[src/rtl/allpass_pkg.sv]
// Shared definitions for the allpass cascade and its coefficient sequencer.
// Latency: n/a (types and constants only).
// Backpressure: n/a.
package allpass_pkg;

   // Default coefficient / datapath width shared with the cascade
   localparam int ALLPASS_WIDTH = 16;

   // Coefficient sequencer states
   typedef enum logic [1:0] {
      ST_IDLE   = 2'd0,
      ST_RAMP   = 2'd1,
      ST_SETTLE = 2'd2
   } coef_state_t;

endpackage

[src/rtl/allpass_coef_ctrl.sv]
// Sequences the cascade coefficient c to a host target by bounded ramp or jump+flush.
// Latency: jump lands 1 cycle after accept; ramp moves one STEP per sample_en strobe.
// Backpressure: tgt_ready low while busy and during the done cycle; no request queueing.
module allpass_coef_ctrl
   import allpass_pkg::*;
#(
   parameter int WIDTH  = ALLPASS_WIDTH,
   parameter int STEP   = 64,
   parameter int SETTLE = 8
) (
   input  logic                    clk,
   input  logic                    rst,
   input  logic                    sample_en,
   input  logic                    tgt_valid,
   output logic                    tgt_ready,
   input  logic signed [WIDTH-1:0] tgt_c,
   input  logic                    tgt_jump,
   output logic signed [WIDTH-1:0] c,
   output logic                    flush,
   output logic                    busy,
   output logic                    done
);

   localparam int                      CW         = $clog2(SETTLE + 1);
   localparam logic [CW-1:0]           SETTLE_CNT = CW'(SETTLE);
   localparam logic [WIDTH:0]          STEP_MAG   = (WIDTH+1)'(STEP);
   localparam logic signed [WIDTH-1:0] STEP_C     = WIDTH'(STEP);

   coef_state_t             state;
   logic signed [WIDTH-1:0] tgt;
   logic [CW-1:0]           cnt;

   logic signed [WIDTH:0]   diff;
   logic [WIDTH:0]          diff_mag;
   logic                    land;
   logic signed [WIDTH-1:0] c_step;

   // Step/clamp: one extra bit keeps target - c exact across the full signed range
   always_comb begin
      diff     = {tgt[WIDTH-1], tgt} - {c[WIDTH-1], c};
      diff_mag = diff[WIDTH] ? -diff : diff;
      land     = (diff_mag <= STEP_MAG);
      c_step   = diff[WIDTH] ? (c - STEP_C) : (c + STEP_C);
   end

   // The done cycle still holds off requests so a new one lands in a clean IDLE cycle
   assign busy      = (state != ST_IDLE);
   assign tgt_ready = (state == ST_IDLE) && !done;

   // Sequencer FSM with registered coefficient and pulse outputs
   always_ff @(posedge clk) begin
      if (!rst) begin
         state <= ST_IDLE;
         c     <= '0;
         tgt   <= '0;
         cnt   <= '0;
         done  <= 1'b0;
         flush <= 1'b0;
      end else begin
         done  <= 1'b0;
         flush <= 1'b0;
         case (state)
            ST_IDLE: begin
               if (tgt_valid && tgt_ready) begin
                  tgt <= tgt_c;
                  if (tgt_jump) begin
                     c     <= tgt_c;
                     flush <= 1'b1;
                     cnt   <= SETTLE_CNT;
                     state <= ST_SETTLE;
                  end else begin
                     state <= ST_RAMP;
                  end
               end
            end
            ST_RAMP: begin
               if (sample_en) begin
                  if (land) begin
                     c     <= tgt;
                     cnt   <= SETTLE_CNT;
                     state <= ST_SETTLE;
                  end else begin
                     c <= c_step;
                  end
               end
            end
            ST_SETTLE: begin
               if (sample_en) begin
                  cnt <= cnt - 1'b1;
                  if (cnt == CW'(1)) begin
                     done  <= 1'b1;
                     state <= ST_IDLE;
                  end
               end
            end
            default: state <= ST_IDLE;
         endcase
      end
   end

endmodule

[config.mk]
export PLATFORM = ihp-sg13g2
export DESIGN_NAME = allpass_coef_ctrl
export DESIGN_NICKNAME = d
export VERILOG_FILES = /design/src/rtl/allpass_pkg.sv /design/src/rtl/allpass_coef_ctrl.sv
export SDC_FILE = /design/constraint.sdc
export NUM_CORES = 1
export LEC_CHECK = 0
export ABC_CLOCK_PERIOD_IN_PS = 4000
export BUFFER_PORTS_ARGS = -buffer_cell sg13g2_buf_2
export CAP_MARGIN = 20
export CORE_MARGIN = 20
export CORE_UTILIZATION = 60
export DETAILED_ROUTE_END_ITERATION = 10
export MAX_ROUTING_LAYER = Metal4
export PLACE_DENSITY = 0.89
export SKIP_LAST_GASP = 1
export SYNTH_ARGS = -nofsm -noshare
export SYNTH_HDL_FRONTEND = slang
export SYNTH_SLANG_ARGS = --single-unit
[constraint.sdc]
create_clock -name clk -period 4 [get_ports clk]
set_input_delay 0.8 -clock clk [delete_from_list [all_inputs] [get_ports clk]]
set_output_delay 0.8 -clock clk [all_outputs]
set_load 0.01 [all_outputs]
Yosys cells after proc, flatten, opt, wreduce, memory -nomap -nowiden --
Cells that the tools add are included.
Cells by class: add/sub/neg operators 5, $lt $le $gt $ge 1, eq/ne operators 9, multiplexer cells 22, reduce and logical (&&, ||, !) cells 13
Operators with widths (number):
- two-way mux 16 bit | 5
- case mux 16 bit (2 select lines) | 1
- two-way mux 4 bit | 5
- less-or-equal comparator 17 x 7 -> 1 bit, second input constant | 1
- two-way mux 17 bit | 1
- negator 17 bit | 1
- subtractor 16 x 16 -> 17 bit | 1
- adder 16 x 8 -> 16 bit, second input constant | 1
- subtractor 16 x 8 -> 16 bit, second input constant | 1
- two-way mux 2 bit | 6
- case mux 4 bit (3 select lines) | 1
- inequality test 2 bit, second input constant | 5
- case mux 2 bit (3 select lines) | 1
- AND reduction 3 bit | 2
- AND reduction 6 bit | 1
- AND reduction 5 bit | 1
- equality test 4 x 1 -> 1 bit, second input constant | 1
- AND reduction 4 bit | 1
- nonzero test 2 bit | 2
- subtractor 4 x 1 -> 4 bit, second input constant | 1
- nonzero test 3 bit | 1
- equality test 2 x 1 -> 1 bit, second input constant | 1
- equality test 2 bit, second input constant | 1
- logical AND 1 bit | 2
- other kinds (5) | 6
Storage, ports and cells: register bits 40, input port bits 21, output and inout bits 20, word-level logic and storage cells 56

Depth between registers and ports, before layout --
Gate-level depths: netlist of run 1.
depth after elaboration 7, mapped depth 19, mapped depth without buffers 13

Worst setup path after synthesis of run 1 --
OpenSTA, ideal clock, no wires.
path type reg2reg, from register tgt[3], to register c[6], library setup time 0.126 ns, data arrival time 2.419 ns, data required time 3.874 ns, setup slack 1.455 ns, cell stages (with the launch flop) 17, path buffers 3, clock period less this slack 2.545 ns, path through dfrbpq_1 -> nor2b_2 -> nor2_1 -> a221oi_1 -> or2_2 -> o21ai_1 -> or4_1 -> buf_2 -> a22oi_1 -> buf_4 -> mux2_1 -> or4_1 -> a221oi_1 -> buf_8 -> mux2_1 -> a21o_1 -> a21oi_1
On the way: cells in the longest elaborated chain, start to end 7, elaborated cells between the ends (all ways) 8, those cells by class add/sub: 2; order compare: 1; mux: 5
Ends and longest elaborated chain:
- start, declared | RTL line allpass_coef_ctrl.sv:30 | logic signed [WIDTH-1:0] tgt;
- start signal, assigned | RTL line allpass_coef_ctrl.sv:65 | tgt <= tgt_c;
- subtractor 16 x 16 -> 17 bit * | RTL line allpass_coef_ctrl.sv:40 | diff = {tgt[WIDTH-1], tgt} - {c[WIDTH-1], c};
- negator 17 bit | RTL line allpass_coef_ctrl.sv:41 | diff_mag = diff[WIDTH] ? -diff : diff;
- two-way mux 17 bit | RTL line allpass_coef_ctrl.sv:41
- less-or-equal comparator 17 x 7 -> 1 bit | RTL line allpass_coef_ctrl.sv:42 | land = (diff_mag <= STEP_MAG);
- two-way mux 16 bit * | RTL line allpass_coef_ctrl.sv:78 | if (land) begin
- two-way mux 16 bit * | RTL line allpass_coef_ctrl.sv:77 | if (sample_en) begin
- case mux 16 bit (2 select lines) * | RTL line allpass_coef_ctrl.sv:62 | case (state)
- end signal, assigned | RTL line allpass_coef_ctrl.sv:67 | c <= tgt_c;
- end signal, assigned | RTL line allpass_coef_ctrl.sv:79 | c <= tgt;
- end signal, assigned | RTL line allpass_coef_ctrl.sv:83 | c <= c_step;
- end, declared | RTL line allpass_coef_ctrl.sv:18 | output logic signed [WIDTH-1:0] c,
Every way passes the cells marked *; elsewhere a longest branch is shown, timed or not. The select of a mux whose other input is x is not followed. A chain may end at the register's enable or synchronous reset.

Worst setup path in the final report of run 1 --
from register c[7], to register c[6]
On the way: cells in the longest elaborated chain, start to end 7, elaborated cells between the ends (all ways) 8, those cells by class add/sub: 2; order compare: 1; mux: 5
Ends and longest elaborated chain (RTL line):
- subtractor 16 x 16 -> 17 bit * | allpass_coef_ctrl.sv:40
- negator 17 bit | allpass_coef_ctrl.sv:41
- two-way mux 17 bit | allpass_coef_ctrl.sv:41
- less-or-equal comparator 17 x 7 -> 1 bit | allpass_coef_ctrl.sv:42
- two-way mux 16 bit * | allpass_coef_ctrl.sv:78
- two-way mux 16 bit * | allpass_coef_ctrl.sv:77
- case mux 16 bit (2 select lines) * | allpass_coef_ctrl.sv:62
Marked as above.

==> summary.txt, run 1 <==
Clocking
  • Gates resized, CTS repair: 0
  • Skew-Pair Late Insertion Delay: between 200 and 250 ps
  • Number of levels in the clock H-tree: 3
  • Number of buffers added by the clock tree synthesis step: 9
  • Number of post-CTS setup repair buffers: 0
  • Maximum clock path buffer count: 2
  • Library cell used as clock root buffer: sg13g2_buf_4
  • TritonCTS clock tree: built
  • Worst-path clk slew: 40 ps
  • Clock sinks: 40
  • Cts-stage hold buffer count: 0

Placed design
  • Port-buffer cells: 40
  • Final GP Congestion: 0.628
  • Half-perimeter wire length after placement: 10.4 mm

Critical path
  • Worst flop-to-flop path endpoint: c[6]
  • Number of cells on the worst reg-to-reg path: 14
  • Required time at the worst-slack endpoint: 4100 ps
  • CP Launch Type: register
  • Path type of the worst setup path: register to register
  • Biggest fanout along the worst timing path: 8
  • R2r setup slk: 490 ps
  • Signal arrival time at the worst endpoint: 3600 ps
  • Sort of element at the end of the critical path: register
  • FF-to-FF Start: c[7]

Logic synthesis
  • Post-Synthesis Cell Area: slightly above 6000 um2
  • Synth Register Bits: 40
  • Fraction of synthesized cell area taken by the top area cell type: 31.6%
  • Cell taking the most area after synthesis: sg13g2_dfrbpq_1
  • Most area-consuming cells after synthesis: sg13g2_dfrbpq_1 (32%), sg13g2_nand2_1 (7.1%), sg13g2_o21ai_1 (6.0%), sg13g2_a21oi_1 (5.9%), sg13g2_a221oi_1 (5.9%)
  • Top cells by count, synth: sg13g2_nand2_1 (61), sg13g2_o21ai_1 (41), sg13g2_a21oi_1 (40), sg13g2_dfrbpq_1 (40), sg13g2_nor2_1 (32)
  • Main synth FF type: sg13g2_dfrbpq_1
  • Warnings from Yosys: 1
  • Number of different library cells in the post-synthesis netlist: 36
  • Library cell with the highest instance count after synthesis: sg13g2_nand2_1
  • Post-synthesis instance total: 479
  • Synthesized area divided by synthesized cell count: approximately 13 um2
  • Sequential fraction of the synthesis area: 31.6%

Pwr
  • Max VDD drop: 0.00253 V
  • Share of power burned in combinational logic: about 41%
  • Proportion of power drawn by the clock network: roughly 13%
  • Design internal power: 928 uW
  • Sequential cell fraction of total power: between 40% and 50%
  • Switching power share of the total: 32.5%
  • Static leakage: 220 nW
  • Final Power: ~1.4 mW
  • Power density relative to cell area: 201 nW/um2
  • Total net switching power: between 400 and 500 uW

Outcome
  • Outcome: finished clean

Timing
  • Final hold slack: 334 ps
  • Number of max-fanout violations in the final report: 0
  • Setup violators final: 0
  • Final hold violation count: 0
  • Slew HR: 75.3%
  • Final period util: 87.7%
  • Final max-slew violation count: 0
  • Worst Tran Pin Value: 618 ps
  • Crit path time final: ~3500 ps
  • Final TNS setup: 0 ps
  • Unrepaired setup endpoints after global routing: no
  • Post-Route Skew: between 7 and 8 ps
  • Max Fclk: 285 MHz

Floorplan
  • Number of well taps: 0
  • Chip Height: 142 um
  • Initial Util: between 60 and 70%
  • Number of top-level design ports: 41
  • Number of standard-cell rows in the floorplan: 26
  • Core region area: 9950 um2
  • Horizontal extent of the die: 142 um
  • Die outline area: 20000 um2

Cells and area
  • Post-synthesis to final-layout area growth: 10.5%
  • Antenna cell count: 0
  • Net count, final: 579
  • Fraction of layout instances using a drive strength above 1: 10.3%
  • Utilization after layout: slightly below 70%
  • Total of fill cells in the finished design: ~530

Drt
  • Detailed-route via count: 3576
  • Detailed-route wire length: 12.9 mm
  • Wire length on Metal2: around 6.7 mm
  • Vias per inst: about 6.4
  • Metal3 wire length: between 5 and 6 mm
  • Routed len/inst: 23.2 um
  • Final ANT Viol Nets: 0
  • Metal4 wire length: roughly 550 um
  • Number of detailed-routing iterations run before antenna repair: 4
  • Number of DRC markers after the initial detailed-route iteration: ~300
  • DRC: 0

Global routing
  • Overall Global Routing Usage: approximately an eighth
  • Number of antenna violations at the first check in global routing: 0
  • Wire length of the first global-routing pass: 20.7 mm
  • Number of global-route vias before repair: 3441
  • Largest net degree at the start of global routing: 9
  • Global-route congestion overflow total: 0

Hold path
  • Launch point of the worst hold path: cnt[2]
  • Worst min-delay path endpoint: cnt[2]
  • Hold WC Path Type: register to register
  • Worst hold path cell count: 2

Run
  • Max-cap violations: 0
[cell families after synthesis]
logic type | Yosys count | share of synthesized area, %
AO/OA/AOI/OAI | 123 | 20.9
XOR/XNOR | 21 | 4.92
buffers and inverters | 63 | 7.59
flip-flops | 40 | 31.6
multiplexers | 11 | 3.22
other | 1 | 0.117
AND/OR/NAND/NOR | 220 | 31.6
[metal layers]
layer	share of wire [%]	vias to the layer above	track usage, %
Metal1	-	1826	-
Metal2	52	1633	22.9
Metal3	44	117	13.9
Metal4	4.2	0	0
Metal5	0	-	-
[registers in the layout, summed over array words and instances (netlist names)]
register / flops
c: 16
tgt: 16
cnt: 4
state: 2
done: 1
flush: 1
[layout make-up]
class | count | area [um2] | area share [%]
clock buffers | 9 | 131 | 1.91
inverters | 25 | 138 | 2.02
multi-input cells | 375 | 3760 | 54.9
flip-flops and latches | 40 | 1960 | 28.6
tie cells | 40 | 290 | 4.24
repair buffers | 67 | 566 | 8.28
[worst max-delay path by stage]
stage                start  endpoint  slack, ps  cells past startpoint
floorplan           tgt[3]      c[6]       1450                     16
global placement      c[7]      c[6]        730                     14
detailed placement    c[7]      c[6]        560                     14
CTS                   c[7]      c[6]        550                     14
global route          c[7]      c[5]        250                     12
finish                c[7]      c[6]        490                     14
[placed cells by master (no fill, tap or decap), types with 5 or more instances in the layout]
cell type        count
sg13g2_a21oi_1      40
sg13g2_xnor2_1      16
sg13g2_buf_4        10
sg13g2_dfrbpq_1     40
sg13g2_nand2_1      61
sg13g2_a21o_1        6
sg13g2_nand3b_1      7
sg13g2_buf_2        40
sg13g2_nor4_1       11
sg13g2_and2_1       15
sg13g2_nand2b_1     23
sg13g2_inv_1        24
sg13g2_a22oi_1      10
sg13g2_tiehi        40
sg13g2_o21ai_1      41
sg13g2_nor2_1       32
sg13g2_or4_1         5
sg13g2_buf_1        26
sg13g2_nor2b_1      16
sg13g2_xor2_1        5
sg13g2_nor3_1       14
sg13g2_mux2_1       11
sg13g2_a221oi_1     25
sg13g2_nand4_1       8
sg13g2_nand3_1      14
[stage by stage]
stage | instance area, um2 | setup WS (ps) | std cells
after floorplan | 6480 | 1450 | 518
after global placement | 6710 | 734 | 547
after detailed placement | 6710 | 564 | 547
after CTS | 6840 | 547 | 556
after global routing | 6840 | 248 | 556
final | 6840 | 493 | 556
[worst max-delay path, cell delays in order, from the launching register on]
cell             delay [ps]
sg13g2_dfrbpq_1         260
sg13g2_buf_1            190
sg13g2_a221oi_1         130
sg13g2_nor4_1           430
sg13g2_nand3_1          160
sg13g2_o21ai_1          240
sg13g2_nor4_2           110
sg13g2_a22oi_1          240
sg13g2_mux2_1           220
sg13g2_or4_1            230
sg13g2_a221oi_1         520
sg13g2_buf_4            280
sg13g2_mux2_1           170
sg13g2_a21o_1           120
sg13g2_a21oi_1           70
[power groups by stage]
stage	clock network, mW	registers [mW]	logic (mW)
after global routing	0.188	0.642	0.620
after CTS	0.173	0.637	0.557
after detailed placement	0	0.643	0.552
after global placement	0	0.640	0.533
final	0.172	0.637	0.566
after floorplan	0	0.630	0.454
Note: power is estimated with default switching activity, not from simulation.
==> run 2, diff against run 1 <==
- RECOVER_POWER: unset -> 100
==> run 2 against run 1 <==
  * Clock-buffer cell count is the same
  * Non-clock buffer count unchanged
  * Register-to-register slack about the same
  * Clock skew is essentially flat
  * Flip-flop and latch count unchanged
  * Critical path type unchanged
  * Power decreased by 0.76%
  * Cell area fell by 0.98%
  * Clock power about the same
  * Largest power group unchanged
  * Hold slack better by 1.3 ps
  * Final cell count is the same
  * Setup slack better by 0.52 ps
  * Global-route usage stayed put
==> summary.txt, run 2 (synthesis results as in run 1) <==
Outcome
  • Outcome: finished clean

Cells and area
  • Net count, final: roughly 580
  • Antenna cell count: 0
  • Largest registers: c: 16 flops, tgt: 16 flops, cnt: 4 flops
  • Post-synthesis to final-layout area growth: 9.38%
  • Leading cell types in the layout, fill and taps excluded: sg13g2_nand2_1 (62), sg13g2_buf_1 (49), sg13g2_o21ai_1 (41), sg13g2_a21oi_1 (41)
  • Fraction of layout instances using a drive strength above 1: under 10%
  • Most frequent standard cell in the layout excluding fill and tap cells: sg13g2_nand2_1
  • Final non-filler cell total: ~560

Global routing
  • Wire length of the first global-routing pass: around 21 mm
  • Global-route congestion overflow total: 0
  • Overall Global Routing Usage: 12.4%
  • Number of antenna violations at the first check in global routing: 0
  • Largest net degree at the start of global routing: 9
  • Number of global-route vias before repair: 3441

Critical path
  • Signal arrival time at the worst endpoint: approximately 3600 ps
  • Biggest fanout along the worst timing path: 8
  • CP Launch Type: register
  • Worst-path cell with the longest stage delay: sg13g2_a221oi_1
  • FF-to-FF Start: c[7]
  • Worst flop-to-flop path endpoint: c[6]
  • Path type of the worst setup path: register to register
  • Number of cells on the worst reg-to-reg path: 14
  • Required time at the worst-slack endpoint: 4100 ps
  • Peak per-stage delay on the critical path: 510 ps
  • CP cell instances: buf_1 -> a221oi_1 -> nor4_1 -> nand3_1 -> o21ai_1 -> nor4_1 -> a22oi_1 -> mux2_1 -> or4_1 -> a221oi_1 -> buf_1 -> mux2_1 -> a21o_1 -> a21oi_1
  • Crit path buf inv count: 2
  • Worst Setup SP: c[7]
  • R2r setup slk: 490 ps
  • Largest delay contributor family on the critical path: compound AO/OA/AOI/OAI gates
  • Sort of element at the end of the critical path: register
  • Logic depth of the worst path, buffers included: 14

Drt
  • Number of DRC markers after the initial detailed-route iteration: 285
  • Final ANT Viol Nets: 0
  • Metal3 wire length: roughly 5.6 mm
  • Vias per inst: 6.44
  • Detailed-route wire length: ~13 mm
  • Metal4 wire length: 632 um
  • Detailed-route via count: 3579
  • Routed len/inst: 23.1 um
  • Number of detailed-routing iterations run before antenna repair: 4
  • Wire length on Metal2: around 6.6 mm
  • DRC: 0

Clocking
  • Cts-stage hold buffer count: 0
  • Skew-Pair Late Insertion Delay: 230 ps
  • Library cell used as clock root buffer: sg13g2_buf_4
  • Clock sinks: 40
  • Number of levels in the clock H-tree: 3
  • Maximum clock path buffer count: 2
  • Number of post-CTS setup repair buffers: 0
  • TritonCTS clock tree: built
  • Worst-path clk slew: 40 ps
  • Number of buffers added by the clock tree synthesis step: 9
  • Gates resized, CTS repair: 0

Pwr
  • Switching power share of the total: approximately 32%
  • Design internal power: 922 uW
  • Static leakage: between 200 and 250 nW
  • Power density relative to cell area: 201 nW/um2
  • Max VDD drop: 0.00252 V
  • Proportion of power drawn by the clock network: approximately an eighth
  • Total net switching power: ~440 uW
  • Sequential cell fraction of total power: 46.7%
  • Share of power burned in combinational logic: 40.7%

Timing
  • Worst Tran Pin Value: 610 ps
  • Crit path time final: 3510 ps
  • Post-Route Skew: 7.54 ps
  • Final TNS setup: 0 ps
  • Final period util: approximately 90%
  • Unrepaired setup endpoints after global routing: no
  • Final hold slack: 336 ps
  • Setup violators final: 0
  • Max Fclk: 285 MHz
  • Slew HR: around 76%
  • Final max-slew violation count: 0
  • Number of max-fanout violations in the final report: 0
  • Final hold violation count: 0

Placed design
  • Number of cells after detailed placement: 547
  • Final GP Congestion: 0.628
  • Half-perimeter wire length after placement: ~10 mm
  • Port-buffer cells: 40

Floorplan
  • Initial Util: 62.2%
  • Number of top-level design ports: roughly 40
  • Core region area: 9950 um2
  • Horizontal extent of the die: around 140 um
  • Number of standard-cell rows in the floorplan: 26
  • Die outline area: 20000 um2
  • Number of well taps: 0
  • Chip Height: around 140 um

Run
  • Max-cap violations: 0

Hold path
  • Worst hold path cell count: 2
  • Launch point of the worst hold path: cnt[2]
  • Worst min-delay path endpoint: cnt[2]
  • Hold WC Path Type: register to register
==> run 2: routing by layer <==
layer   part of all wire (%)  track usage (%)
Metal5                     0                -
Metal4                   4.9                0
Metal3                    44             13.9
Metal2                    51             22.9
==> run 2: worst max-delay path by stage <==
stage / endpoint / slack [ps]
2_1_floorplan: c[6] / 1450
3_3_place_gp: c[6] / 730
3_5_place_dp: c[6] / 560
4_1_cts: c[6] / 550
5_1_grt: c[6] / 280
6_report: c[6] / 490
==> run 2: per-stage QoR <==
stage | power, mW | util, % | area, um2 | setup WS [ps]
after floorplan | 1.08 | - | 6480 | 1450
after detailed placement | 1.19 | 67.4 | 6710 | 564
final | 1.36 | 68.0 | 6770 | 494
after global routing | 1.44 | 68.0 | 6770 | 275
after CTS | 1.37 | 68.7 | 6840 | 547
after global placement | 1.17 | 67.4 | 6710 | 734
==> run 2: power groups by stage <==
| stage | Sequential (mW) | Combinational [mW] | Clock [mW] |
|---|---|---|---|
| after floorplan | 0.630 | 0.454 | 0 |
| after global placement | 0.640 | 0.533 | 0 |
| after detailed placement | 0.643 | 0.552 | 0 |
| after CTS | 0.637 | 0.557 | 0.173 |
| after global routing | 0.642 | 0.611 | 0.188 |
| final | 0.637 | 0.555 | 0.173 |
==> run 2: worst reg2reg max path: cells and delay by family (launching register included) <==
kind	cells	stage delay, ps
AND/OR/NAND/NOR	4	940
buffers and inverters	2	460
multiplexers	2	430
AO/OA/AOI/OAI	6	1290
flip-flops	1	250
==> run 2: final cells by class <==
type                       count  area, um2
tie                           40        290
clock buffer                   9        131
multi-input combinational    375       3740
timing repair buffer          67        519
fill                         548       3180
inverter                      25        138
sequential                    40       1960
